### src/rtl/clk_reset_gen.sv
// ---------------------------------------------------------------------------
// clk_reset_gen
// 8085-style two-phase clock and reset generator running on the x1 crystal.
// Produces non-overlapping phi1/phi2 and a 50% clk_out, all as registered
// levels derived from a phase counter. resetn_in is synchronised on
// deassertion into 'reset', and 'reset_out' is stretched for a programmable
// number of complete phase periods. Supports stop/resume and a software
// re-reset that re-runs the stretch sequence.
// ---------------------------------------------------------------------------
module clk_reset_gen #(
  parameter int PERIOD      = 4,  // x1 cycles per phase period (even, >= 4)
  parameter int PH_HIGH     = 1,  // x1 cycles each phase is high
  parameter int SYNC_STAGES = 2,  // deassertion synchroniser depth
  parameter int RST_STRETCH = 3   // phase periods reset_out outlasts reset
) (
  input  logic x1,
  input  logic resetn_in,
  input  logic stop_req,
  input  logic sw_rst,
  output logic phi1,
  output logic phi2,
  output logic clk_out,
  output logic reset,
  output logic reset_out,
  output logic stopped
);

  // -------------------------------------------------------------------------
  // Parameter legality
  // -------------------------------------------------------------------------
  if (PERIOD < 4 || (PERIOD % 2) != 0) begin : g_bad_period
    $error("clk_reset_gen: PERIOD must be even and >= 4 (got %0d)", PERIOD);
  end
  if (PH_HIGH < 1 || PH_HIGH > (PERIOD / 2 - 1)) begin : g_bad_ph_high
    $error("clk_reset_gen: PH_HIGH must be in [1, PERIOD/2-1] (got %0d)", PH_HIGH);
  end
  if (SYNC_STAGES < 2) begin : g_bad_sync
    $error("clk_reset_gen: SYNC_STAGES must be >= 2 (got %0d)", SYNC_STAGES);
  end
  if (RST_STRETCH < 1) begin : g_bad_stretch
    $error("clk_reset_gen: RST_STRETCH must be >= 1 (got %0d)", RST_STRETCH);
  end

  // -------------------------------------------------------------------------
  // Constants
  // -------------------------------------------------------------------------
  localparam int CW = $clog2(PERIOD);
  localparam int SW = $clog2(RST_STRETCH + 1);

  localparam logic [CW-1:0] C_ZERO    = '0;
  localparam logic [CW-1:0] C_LAST    = CW'(PERIOD - 1);
  localparam logic [CW-1:0] C_HALF    = CW'(PERIOD / 2);
  localparam logic [CW-1:0] C_PH_HIGH = CW'(PH_HIGH);
  localparam logic [CW-1:0] C_PH2_END = CW'(PERIOD / 2 + PH_HIGH);

  localparam logic [SW-1:0] C_STR_LOAD = SW'(RST_STRETCH);
  localparam logic [SW-1:0] C_STR_ONE  = SW'(1);

  localparam logic [2:0] S_RST      = 3'd0;
  localparam logic [2:0] S_STRETCH  = 3'd1;
  localparam logic [2:0] S_RUN      = 3'd2;
  localparam logic [2:0] S_STOPPING = 3'd3;
  localparam logic [2:0] S_STOPPED  = 3'd4;

  // -------------------------------------------------------------------------
  // Signals
  // -------------------------------------------------------------------------
  logic [SYNC_STAGES-1:0] r_sync;
  logic [2:0]             r_state;
  logic [CW-1:0]          r_cnt;
  logic [SW-1:0]          r_str;

  logic [2:0]    w_state_nxt;
  logic [CW-1:0] w_cnt_nxt;
  logic [SW-1:0] w_str_nxt;
  logic [CW-1:0] w_cnt_inc;
  logic          w_wrap;
  logic          w_sync_done;
  logic          w_active;

  // The chain is complete on the edge where a 1 enters its last stage.
  assign w_sync_done = r_sync[SYNC_STAGES-2];
  assign w_wrap      = (r_cnt == C_LAST);
  assign w_cnt_inc   = w_wrap ? C_ZERO : (r_cnt + 1'b1);

  // Deassertion synchroniser: shifts 1s in once resetn_in is released.
  // NOTE: sequential state uses non-blocking assignments so every flop samples
  // pre-edge values, independent of always-block ordering.
  always_ff @(posedge x1 or negedge resetn_in) begin
    if (!resetn_in) begin
      r_sync <= '0;
    end else begin
      r_sync <= {r_sync[SYNC_STAGES-2:0], 1'b1};
    end
  end

  // Next-state, next-count and stretch-counter logic.
  // NOTE: every output of this block is defaulted first so no path leaves it
  // unassigned, which would otherwise infer a latch.
  always_comb begin
    w_state_nxt = r_state;
    w_cnt_nxt   = w_cnt_inc;
    w_str_nxt   = r_str;
    unique case (r_state)
      S_RST: begin
        w_cnt_nxt = C_ZERO;
        if (w_sync_done) begin
          w_state_nxt = S_STRETCH;
          w_str_nxt   = C_STR_LOAD;
        end
      end
      S_STRETCH: begin
        if (sw_rst) begin
          w_str_nxt = C_STR_LOAD;
        end else if (w_wrap) begin
          if (r_str == C_STR_ONE) begin
            w_state_nxt = S_RUN;
          end
          w_str_nxt = r_str - 1'b1;
        end
      end
      S_RUN: begin
        if (sw_rst) begin
          w_state_nxt = S_STRETCH;
          w_str_nxt   = C_STR_LOAD;
        end else if (stop_req) begin
          w_state_nxt = S_STOPPING;
        end
      end
      S_STOPPING: begin
        if (sw_rst) begin
          w_state_nxt = S_STRETCH;
          w_str_nxt   = C_STR_LOAD;
        end else if (w_wrap) begin
          w_state_nxt = S_STOPPED;
        end
      end
      S_STOPPED: begin
        // Resuming or re-resetting both restart the period at cnt=0.
        w_cnt_nxt = C_ZERO;
        if (sw_rst) begin
          w_state_nxt = S_STRETCH;
          w_str_nxt   = C_STR_LOAD;
        end else if (!stop_req) begin
          w_state_nxt = S_RUN;
        end
      end
      default: begin
        w_state_nxt = S_RST;
        w_cnt_nxt   = C_ZERO;
      end
    endcase
  end

  // Phases toggle only in states where the counter is running.
  assign w_active = (w_state_nxt == S_STRETCH) || (w_state_nxt == S_RUN) ||
                    (w_state_nxt == S_STOPPING);

  // FSM, phase counter and stretch counter registers.
  always_ff @(posedge x1 or negedge resetn_in) begin
    if (!resetn_in) begin
      r_state <= S_RST;
      r_cnt   <= C_ZERO;
      r_str   <= '0;
    end else begin
      r_state <= w_state_nxt;
      r_cnt   <= w_cnt_nxt;
      r_str   <= w_str_nxt;
    end
  end

  // Outputs are decoded from the next count/state so they are registered
  // yet line up with r_cnt in the same cycle.
  always_ff @(posedge x1 or negedge resetn_in) begin
    if (!resetn_in) begin
      phi1      <= 1'b0;
      phi2      <= 1'b0;
      clk_out   <= 1'b0;
      reset     <= 1'b1;
      reset_out <= 1'b1;
      stopped   <= 1'b0;
    end else begin
      phi1      <= w_active && (w_cnt_nxt < C_PH_HIGH);
      phi2      <= w_active && (w_cnt_nxt >= C_HALF) && (w_cnt_nxt < C_PH2_END);
      clk_out   <= w_active && (w_cnt_nxt < C_HALF);
      reset     <= ~w_sync_done;
      reset_out <= (w_state_nxt == S_RST) || (w_state_nxt == S_STRETCH);
      stopped   <= (w_state_nxt == S_STOPPED);
    end
  end

endmodule
### config.mk
export PLATFORM = asap7
export DESIGN_NAME = clk_reset_gen
export DESIGN_NICKNAME = d
export VERILOG_FILES = /design/src/rtl/clk_reset_gen.sv
export SDC_FILE = /design/constraint.sdc
export NUM_CORES = 1
export LEC_CHECK = 0
export BUFFER_PORTS_ARGS = -buffer_cell BUFx2_ASAP7_75t_R
export CORE_MARGIN = 2.5
export CORE_UTILIZATION = 60
export CORNER = BC
export DETAILED_ROUTE_END_ITERATION = 7
export GPL_TIMING_DRIVEN = 0
export PLACE_DENSITY = 0.92
export SLEW_MARGIN = 10
export SYNTH_ARGS = -nofsm -noshare
export SYNTH_HDL_FRONTEND = slang
export SYNTH_SLANG_ARGS = --single-unit
export TNS_END_PERCENT = 5
### constraint.sdc
# times in ps, capacitances in fF
create_clock -name x1 -period 480 [get_ports x1]
set_clock_uncertainty 5 [all_clocks]
set_input_delay 96 -clock x1 [delete_from_list [all_inputs] [get_ports x1]]
set_output_delay 96 -clock x1 [all_outputs]
set_load 2 [all_outputs]
==> results of run 1 <==
-- through the flow --
stage	utilization	cells
detailed placement	0.802	125
CTS	0.821	129
finish	0.821	129
floorplan	-	88
global route	0.821	129
global placement	0.802	125
-- state kept, by name (all words and copies together), names as in the netlist --
name and count:
reset 1, reset_out 1, phi1 1, phi2 1, r_state 3, r_cnt 2
r_str 2, r_sync 1, clk_out 1
-- layout by cell type, fill, tap and decap left out, types with 4 or more instances in the layout --
cell type    count
AND3x1           4
DFFASRHQNx1     13
BUFx2           13
OA21x2           4
NAND2x1          4
TIEHIx1         14
INVx1           13
OAI21x1          4
AND2x2           6
-- cells by family (layout without fill, tap and decap cells) --
kind of cell    after synthesis  after routing
compound gates               16             16
xor+xnor                      1              1
buf+inv                      18             31
flops                        13             13
other cells                   1             14
simple gates                 26             26
-- worst paths after layout --
kind | endpoint | slack, ps
hold reg to reg | reset | 31
hold / removal | reset | 31
setup reg to reg | r_str[0] | 300
max in group asynchronous | reset | 383
min in group asynchronous | phi1 | 62
setup / recovery | stopped | 255
-- final cells by class --
| cell class | count | area, µm² |
|---|---|---|
| Sequential cell | 13 | 4.93 |
| Multi-Input combinational cell | 43 | 4.48 |
| Fill cell | 81 | 2.81 |
| Tap cell | 28 | 0.816 |
| Inverter | 15 | 0.714 |
| Timing Repair Buffer | 9 | 0.656 |
| Tie cell | 14 | 0.612 |
| Buffer | 3 | 0.408 |
| Clock buffer | 4 | 0.292 |
-- power breakdown --
group / internal, mW / switching [mW] / leakage [nW] / total, mW
logic: 0.0407 / 0.0360 / 5.22 / 0.0767
clock network: 0.0111 / 0.0134 / 0.174 / 0.0245
registers: 0.0546 / 0.0112 / 1.53 / 0.0658
-- per-layer routing --
layer | GRT usage | up-vias | wire length (µm)
M1 | - | 284 | -
M2 | 0.0576 | 394 | 69
M3 | 0.0537 | 47 | 88
M4 | 0.0169 | 7 | 22
M5 | 0.0128 | 0 | 5
M6 | 0 | 0 | 0
M7 | 0 | - | 0
==> results by group, run 1 <==
Clock tree
  – Postcts setup bufs: 0
  – Clock slew at reported path FFs: approximately 18 ps
  – Number of gates resized after CTS: 0
  – Cts hold-fix bufs: 0
  – CTS root buf: BUFx2
  – # H-tree levels: 1
  – Clock Latency Late Sink: ~31 ps
  – TritonCTS buffer count: 3
  – CTS tree: done
  – CTS max path bufs: 2
  – TritonCTS Sinks: 13

Die
  – I/O Pins: 10
  – Die area: around 85 µm²
  – Core area: 15.7 µm²
  – Die Height: between 9 and 10 µm
  – Die Width: 9.20 µm
  – Initial core utilization: 0.673
  – Num rows: 14

Global route
  – Pin count of the biggest net entering global routing: 14
  – Gr ovfl total: 0
  – GRT Util Overall: 0.0287
  – Vias in the first global route: 672
  – First-pass GRT wire length: approximately 300 µm

Worst setup path
  – Critical path class: flop to primary output
  – R2R cell count: 6
  – Critical Path, Cell by Cell: BUFx6f, INVx2, BUFx2
  – Worst path bufs/invs: 3
  – Top cell family by delay on the critical path: flip-flops
  – CP Max Fanout: 10
  – Largest stage delay on the critical path: around 47 ps
  – CP Launch Type: flop
  – Critical path depth in cells: 3
  – Setup crit end kind: primary output
  – RR Startpoint: r_state[1]
  – Worst Path Arrival: roughly 120 ps
  – Crit. Startpoint: r_state[2]
  – Required @ worst endpoint: about 380 ps
  – Crit-path slowest cell: DFFASRHQNx1

Drt
  – DR vias: roughly 730
  – Wire length per cell: 1.43 µm
  – DRT Wirelength: roughly 180 µm
  – Violation count after the first detailed-routing iteration: 50
  – DRT Pass-1 Iters: 2
  – Post-route ant nets: 0
  – DR DRC count: 0
  – Via density: approximately 5.7

STA
  – Slew @ Worst Pin: between 40 and 50 ps
  – Max-slew violations: 0
  – RSZ-0062 raised after global routing: false
  – Setup tns final: 0 ps
  – Minimum hold slack: 30.7 ps
  – Slew margin rel.: 0.862
  – Fin. Hold Viols: 0
  – Final period utilization: 0.469
  – Peak Freq: between 4000 and 5000 MHz
  – Minimum clock period: around 230 ps
  – Final-report setup violation count: 0
  – PnR worst setup slack: ~250 ps

Status
  – Outcome: finished, final reports clean

Placement
  – Final HPWL DP: between 100 and 150 µm
  – Post-DP Area: around 13 µm²
  – Post-place setup slack: between 200 and 300 ps
  – PortBufs: 9
  – Gpl congestion: between 0.4 and 0.5

Power
  – LEAKAGE: between 6 and 7 nW
  – IR drop worst, VDD: 3.71 mV
  – Power per cell area: 12,900 mW/mm²
  – Total power: between 150 and 200 µW

Synth
  – Gate Count Post-Synth: 75
  – Main combinational cell family by area after synthesis: simple AND/OR/NAND/NOR gates
  – Adder-cell share of the synthesized area: 0
  – Number of synthesis warnings: 1
  – Yosys top cell by area: DFFASRHQNx1
  – Register area share after synthesis: 0.466
  – Async set-reset flop share out of synthesis: 1.00
  – Compound-cell area share of the yosys netlist: 0.181
  – Commonest cells post-synth: 13 x DFFASRHQNx1, 13 x INVx1, 6 x AND2x2
  – Netlist cell types: 25
  – Area contributors post-synth: DFFASRHQNx1 47%, INVx1 5.4%, AND2x2 5.0%, OAI21x1 4.4%, OA21x2 3.9%
  – Simple-Gate Fraction of Synth Area: 0.228
  – Number of synthesized register bits: 13
  – Synthesized area: between 10 and 15 µm²
  – Syn_area_per_cell: 0.141 µm²
  – XOR/XNOR Fraction of Synth Area: 0.0152
  – Main synth FF type: DFFASRHQNx1
  – Yosys top cell area share: 0.466

Final layout
  – Final net count: between 100 and 150
  – Syn-to-layout area delta: 22.1%
  – Share of post-route cells with drive strength above 1: 0.347
  – Antenna cells: 0
  – Non-Filler Cell Area, Final: ~13 µm²

Worst hold path
  – Launch point of the worst hold path: r_sync[0]
  – Hold WC Path Type: flop to flop
  – Worst hold stages: 0

Job
  – Max-cap viol count: 0
No activity file was read; power rests on OpenSTA's default activity.
==> run 2, diff against run 1 <==
--- a/config.mk
+++ b/config.mk
@@ -6,12 +6,13 @@
 export NUM_CORES = 1
 export LEC_CHECK = 0
 export BUFFER_PORTS_ARGS = -buffer_cell BUFx2_ASAP7_75t_R
+export CORE_ASPECT_RATIO = 0.8
 export CORE_MARGIN = 2.5
-export CORE_UTILIZATION = 60
+export CORE_UTILIZATION = 50
 export CORNER = BC
 export DETAILED_ROUTE_END_ITERATION = 7
 export GPL_TIMING_DRIVEN = 0
-export PLACE_DENSITY = 0.92
+export PLACE_DENSITY = 0.84
 export SLEW_MARGIN = 10
 export SYNTH_ARGS = -nofsm -noshare
 export SYNTH_HDL_FRONTEND = slang
==> constraint.sdc (replaced) <==
# times in ps, capacitances in fF
create_clock -name x1 -period 200 [get_ports x1]
set_clock_uncertainty 5 [all_clocks]
set_input_delay 40 -clock x1 [delete_from_list [all_inputs] [get_ports x1]]
set_output_delay 40 -clock x1 [all_outputs]
set_load 2 [all_outputs]
==> results by group, run 2 (synthesis results as in run 1) <==
Worst setup path
  – Worst path bufs/invs: 1 (-2)
  – Worst Path Arrival: 192 ps (+68 ps)
  – CP Launch Type: flop
  – Largest stage delay on the critical path: 49 ps (+2 ps)
  – Setup crit end kind: flop
  – Critical Path, Cell by Cell: BUFx4f, AND2x2, AO32x1, AO21x1, NAND2x1, OA21x2
  – CP Max Fanout: 10 (unchanged)
  – Critical path class: flop to flop
  – Required @ worst endpoint: 215 ps (-164 ps)
  – Crit-path slowest cell: DFFASRHQNx1
  – Top cell family by delay on the critical path: compound AO/OA/AOI/OAI gates

Drt
  – Wire length per cell: 1.35 µm (-5.4%)
  – DRT Pass-1 Iters: 2 (unchanged)
  – DRT Wirelength: 174 µm (-5.4%)
  – Violation count after the first detailed-routing iteration: 15 (-70%)
  – Post-route ant nets: 0 (unchanged)
  – M4 wire length: 24 µm (+9.1%)
  – Via density: 5.57 (-1.8%)
  – DRT M2 WL: 67 µm (-2.9%)
  – DR vias: 719 (-1.8%)
  – DR DRC count: 0 (unchanged)
  – WL M3: 75 µm (-15%)

Clock tree
  – Cts hold-fix bufs: 0 (unchanged)
  – Number of gates resized after CTS: 0 (unchanged)
  – CTS tree: done
  – Clock slew at reported path FFs: 18 ps (about the same)
  – TritonCTS Sinks: 13 (unchanged)
  – # H-tree levels: 1 (unchanged)
  – CTS max path bufs: 2 (unchanged)
  – CTS root buf: BUFx2
  – Clock Latency Late Sink: 31 ps (about the same)
  – TritonCTS buffer count: 3 (unchanged)
  – Postcts setup bufs: 0 (unchanged)

STA
  – Peak Freq: approximately 5600 MHz
  – PnR worst setup slack: 22.4 ps (-232 ps)
  – Minimum clock period: 178 ps
  – Final period utilization: 0.888
  – Slew @ Worst Pin: 43.9 ps (-0.300 ps)
  – Slew margin rel.: 0.863 (+0.000937)
  – Fin. Hold Viols: 0 (unchanged)
  – Max-slew violations: 0 (unchanged)
  – Final-report setup violation count: 0 (unchanged)
  – RSZ-0062 raised after global routing: false
  – Setup tns final: 0 ps (unchanged)

Final layout
  – Largest register FFs: 3 (unchanged)
  – Antenna cells: 0 (unchanged)
  – Share of post-route cells with drive strength above 1: 0.347 (unchanged)
  – Most frequent cells in the layout: 14 x TIEHIx1, 13 x INVx1, 13 x DFFASRHQNx1
  – Largest registers: r_state x3, r_cnt x2, r_str x2
  – Non-Filler Cell Area, Final: 13.1 µm² (+1.2%)
  – Largest reg by FF count: r_state
  – Final Util: 0.681 (-0.140)
  – Commonest non-fill, non-tap cell in the layout: TIEHIx1
  – Final net count: 106 (unchanged)
  – Syn-to-layout area delta: 23.6%

Global route
  – Pin count of the biggest net entering global routing: 14 (unchanged)
  – Gr ovfl total: 0 (unchanged)
  – First-pass GRT wire length: 289 µm (-6.2%)
  – GRT Util Overall: 0.0253 (-0.00340)
  – Vias in the first global route: 615 (-8.5%)

Power
  – Sw frac: 0.340 (-0.0228)
  – Total power: 428 µW (+160%)
  – Combinational power share: 0.432 (-0.027)
  – Power share of the sequential group: 0.366 (-0.028)
  – IR drop worst, VDD: 11.4 mV (+210%)
  – LEAKAGE: 7.11 nW (+2.7%)
  – Power per cell area: 32,800 mW/mm² (+150%)
  – Clock share of power: 0.202 (+0.055)
  – P_sw: 146 µW (+140%)
  – Internal cell power: 282 µW (+170%)

Placement
  – Post-DP Area: 12.6 µm² (unchanged)
  – Gpl congestion: 0.466 (-3.1%)
  – PortBufs: 9 (unchanged)
  – Final HPWL DP: 144 µm (unchanged)
  – Post-place setup slack: 24.4 ps (-237 ps)

Die
  – Initial core utilization: 0.551 (-0.122)
  – Num rows: 14 (unchanged)
  – Die area: 92.4 µm² (+9.2%)
  – I/O Pins: 10 (unchanged)
  – Die Width: 10.1 µm (+10%)
  – Die Height: 9.11 µm (-0.92%)
  – Core area: 19.2 µm² (+22%)

Job
  – Max-cap viol count: 0 (unchanged)

Worst hold path
  – Hold WC Path Type: input pin to asynchronous set/reset pin

Status
  – Outcome: finished, final reports clean
-- run 2: changes by cell type in the layout (fill, tap and decap cells not counted) --
cell,before,now
BUFx2,13,12
BUFx12,0,1
-- run 2: through the flow --
stage	hold slack, ps	cells
global route	3.73	129
CTS	5.36	129
detailed placement	35.1	125
finish	4.70	129
floorplan	9.21	88
global placement	33.7	125
-- run 2: cell type report --
| type | instances | area (µm²) |
|---|---|---|
| flip-flops and latches | 13 | 4.93 |
| repair buffers | 9 | 0.656 |
| plain buffers | 3 | 0.408 |
| inverters | 15 | 0.714 |
| fillers | 113 | 6.12 |
| tie cells | 14 | 0.612 |
| multi-input cells | 43 | 4.48 |
| clock buffers | 4 | 0.452 |
| well taps | 28 | 0.816 |
-- run 2: power by group through the flow --
| stage | registers, mW | logic [mW] | clock network, mW |
|---|---|---|---|
| 2_1_floorplan | 0.157 | 0.157 | 0 |
| 3_3_place_gp | 0.159 | 0.183 | 0 |
| 3_5_place_dp | 0.159 | 0.185 | 0 |
| 4_1_cts | 0.157 | 0.186 | 0.0874 |
| 5_1_grt | 0.159 | 0.193 | 0.0910 |
| 6_report | 0.157 | 0.185 | 0.0867 |
-- run 2: layer usage --
| metal | GRT usage | part of all wire |
|---|---|---|
| M2 | 0.0584 | 0.39 |
| M3 | 0.0411 | 0.43 |
| M4 | 0.0142 | 0.14 |
| M5 | 0.0111 | 0.034 |
| M6 | 0 | 0 |
| M7 | 0 | 0 |
-- run 2: path summary, 6_finish.rpt --
| path | startpoint | to | slack, ps | cells past startpoint |
|---|---|---|---|---|
| worst min-delay path | resetn_in | r_cnt[1] | 5 | 1 |
| max in group asynchronous | resetn_in | reset_out | 158 | 1 |
| worst max register to register | r_state[1] | r_str[0] | 22 | 6 |
| worst max-delay path | r_state[1] | r_str[0] | 22 | 6 |
| min in group x1 | stop_req | r_state[2] | 31 | 3 |
| worst min register to register | r_sync[0] | reset | 33 | 0 |
==> run 3, diff against run 2 <==
--- a/config.mk
+++ b/config.mk
@@ -13,6 +13,7 @@
 export DETAILED_ROUTE_END_ITERATION = 7
 export GPL_TIMING_DRIVEN = 0
 export PLACE_DENSITY = 0.84
+export REMOVE_ABC_BUFFERS = 1
 export SLEW_MARGIN = 10
 export SYNTH_ARGS = -nofsm -noshare
 export SYNTH_HDL_FRONTEND = slang
==> results by group, run 3 (synthesis results as in run 1) <==
Final layout
  – Syn-to-layout area delta: 20.4%
  – Largest registers: r_state x3, r_cnt x2, r_str x2
  – Commonest non-fill, non-tap cell in the layout: TIEHIx1
  – Largest reg by FF count: r_state
  – Share of post-route cells with drive strength above 1: 0.340 (-0.00653)
  – Most frequent cells in the layout: 14 x TIEHIx1, 13 x INVx1, 13 x DFFASRHQNx1, 13 x BUFx2, 6 x AND2x2
  – Final net count: 105 (-0.94%)
  – Largest register FFs: 3 (unchanged)
  – Fillers: 109 (-3.5%)
  – Antenna cells: 0 (unchanged)

Clock tree
  – CTS root buf: BUFx2
  – Postcts setup bufs: 0 (unchanged)
  – Number of gates resized after CTS: 0 (unchanged)
  – CTS max path bufs: 2 (unchanged)
  – Clock Latency Late Sink: 31 ps (about the same)
  – CTS tree: done
  – TritonCTS buffer count: 3 (unchanged)
  – Clock slew at reported path FFs: 18 ps (about the same)
  – TritonCTS Sinks: 13 (unchanged)
  – # H-tree levels: 1 (unchanged)
  – Cts hold-fix bufs: 0 (unchanged)

Worst setup path
  – Largest stage delay on the critical path: 73 ps (+24 ps)
  – Setup crit end kind: flop
  – Worst r2r dst: phi1
  – Top cell family by delay on the critical path: flip-flops
  – Critical path class: flop to flop
  – RR Startpoint: r_state[1]
  – R2R cell count: 5 (-1)
  – Worst Path Arrival: 214 ps (+22 ps)
  – CP Max Fanout: 12 (+2)
  – Required @ worst endpoint: 222 ps (+7 ps)
  – Reg2reg setup slack: 8 ps (-15 ps)
  – Critical Path, Cell by Cell: AND2x2, AOI221x1, AO221x2, OR3x1, OA21x2
  – Crit-path slowest cell: DFFASRHQNx1
  – Worst path bufs/invs: 0 (-1)
  – CP Launch Type: flop

Die
  – Die area: 92.4 µm² (unchanged)
  – Die Width: 10.1 µm (unchanged)
  – Die Height: 9.11 µm (unchanged)
  – Core area: 19.2 µm² (unchanged)
  – Num rows: 14 (unchanged)
  – Initial core utilization: 0.551 (unchanged)
  – I/O Pins: 10 (unchanged)

STA
  – Slew margin rel.: 0.762 (-0.101)
  – Minimum clock period: 192 ps (+14.6 ps)
  – Setup tns final: 0 ps (unchanged)
  – RSZ-0062 raised after global routing: false
  – PnR worst setup slack: 7.83 ps (-14.6 ps)
  – Max-slew violations: 0 (unchanged)
  – Final period utilization: 0.961 (+0.0731)
  – Slew @ Worst Pin: 76.2 ps (+32.2 ps)
  – Fin. Hold Viols: 0 (unchanged)
  – Peak Freq: 5200 MHz (-7.6%)
  – Final-report setup violation count: 0 (unchanged)

Global route
  – GRT Util Overall: 0.0259 (+0.000542)
  – Pin count of the biggest net entering global routing: 14 (unchanged)
  – First-pass GRT wire length: 302 µm (+4.5%)
  – Vias in the first global route: 665 (+8.1%)
  – Gr ovfl total: 0 (unchanged)

Drt
  – Via density: 5.39 (-3.3%)
  – M4 wire length: 15 µm (-38%)
  – WL M3: 88 µm (+17%)
  – DRT M2 WL: 70 µm (+4.5%)
  – DR DRC count: 0 (unchanged)
  – DRT Pass-1 Iters: 2 (unchanged)
  – Violation count after the first detailed-routing iteration: 28 (+13)
  – Post-route ant nets: 0 (unchanged)
  – DR vias: 690 (-4.0%)
  – DRT Wirelength: 181 µm (+4.0%)
  – Wire length per cell: 1.41 µm (+4.8%)

Worst hold path
  – Hold WC Path Type: input pin to asynchronous set/reset pin

Power
  – Total power: 396 µW (-7.5%)
  – LEAKAGE: 6.68 nW (-6.0%)
  – IR drop worst, VDD: 10.5 mV (-7.7%)
  – Power per cell area: 31,100 mW/mm² (-5.0%)

Placement
  – Gpl congestion: 0.477 (+2.4%)
  – Post-place setup slack: 8.71 ps (-15.7 ps)
  – PortBufs: 9 (unchanged)
  – Final HPWL DP: 143 µm (-0.56%)

Job
  – Max-cap viol count: 0 (unchanged)

Status
  – Outcome: finished, final reports clean
run 3: cell count changes in the layout (fill, tap and decap cells not counted):
cell	before	now
BUFx3	0	1
BUFx2	12	13
BUFx12	1	0
BUFx4f	1	0
BUFx6f	2	1
run 3: worst max-delay path by stage:
| stage | depth (start not counted) | to | start | slack [ps] |
|---|---|---|---|---|
| 2_1_floorplan | 5 | phi1 | r_state[2] | 21 |
| 3_3_place_gp | 5 | clk_out | r_state[2] | 12 |
| 3_5_place_dp | 5 | phi1 | r_state[2] | 9 |
| 4_1_cts | 5 | phi1 | r_state[2] | 6 |
| 5_1_grt | 5 | phi1 | r_state[1] | 4 |
| 6_report | 5 | phi1 | r_state[1] | 8 |
run 3: area by class of cell:
class	instances	area, µm²	area share
flip-flops and latches	13	4.93	0.387
multi-input cells	43	4.48	0.352
repair buffers	11	0.889	0.0699
well taps	28	0.816	0.0641
inverters	15	0.714	0.0561
tie cells	14	0.612	0.0481
clock buffers	4	0.292	0.0229
run 3: per-stage QoR:
stage / instances / hold slack, ps / instance area (µm²) / utilization
CTS: 126 / 6.12 / 12.5 / 0.651
finish: 128 / 5.02 / 12.7 / 0.663
detailed placement: 122 / 37.1 / 12.2 / 0.636
global placement: 122 / 36.9 / 12.2 / 0.636
global route: 128 / 4.71 / 12.7 / 0.663
floorplan: 85 / 9.21 / 10.7 / -
run 3: layer usage:
metal,part of all wire,up-vias,GRT usage
M6,0,0,0
M2,0.39,383,0.0526
M5,0.028,0,0.0120
M3,0.49,21,0.0483
M4,0.083,4,0.0137
M1,-,282,-
M7,0,-,0
run 3: worst register-to-register path: stages (launching register included):
cell and delay (ps):
DFFASRHQNx1 73, AND2x2 28, AOI221x1 15, AO221x2 30, OR3x1 24, OA21x2 15
run 3: where the power goes:
group | internal, mW | total (mW) | switching (mW)
Clock | 0.0266 | 0.0585 | 0.0319
Combinational | 0.0945 | 0.174 | 0.0795
Sequential | 0.131 | 0.164 | 0.0326
Total | 0.252 | 0.396 | 0.144
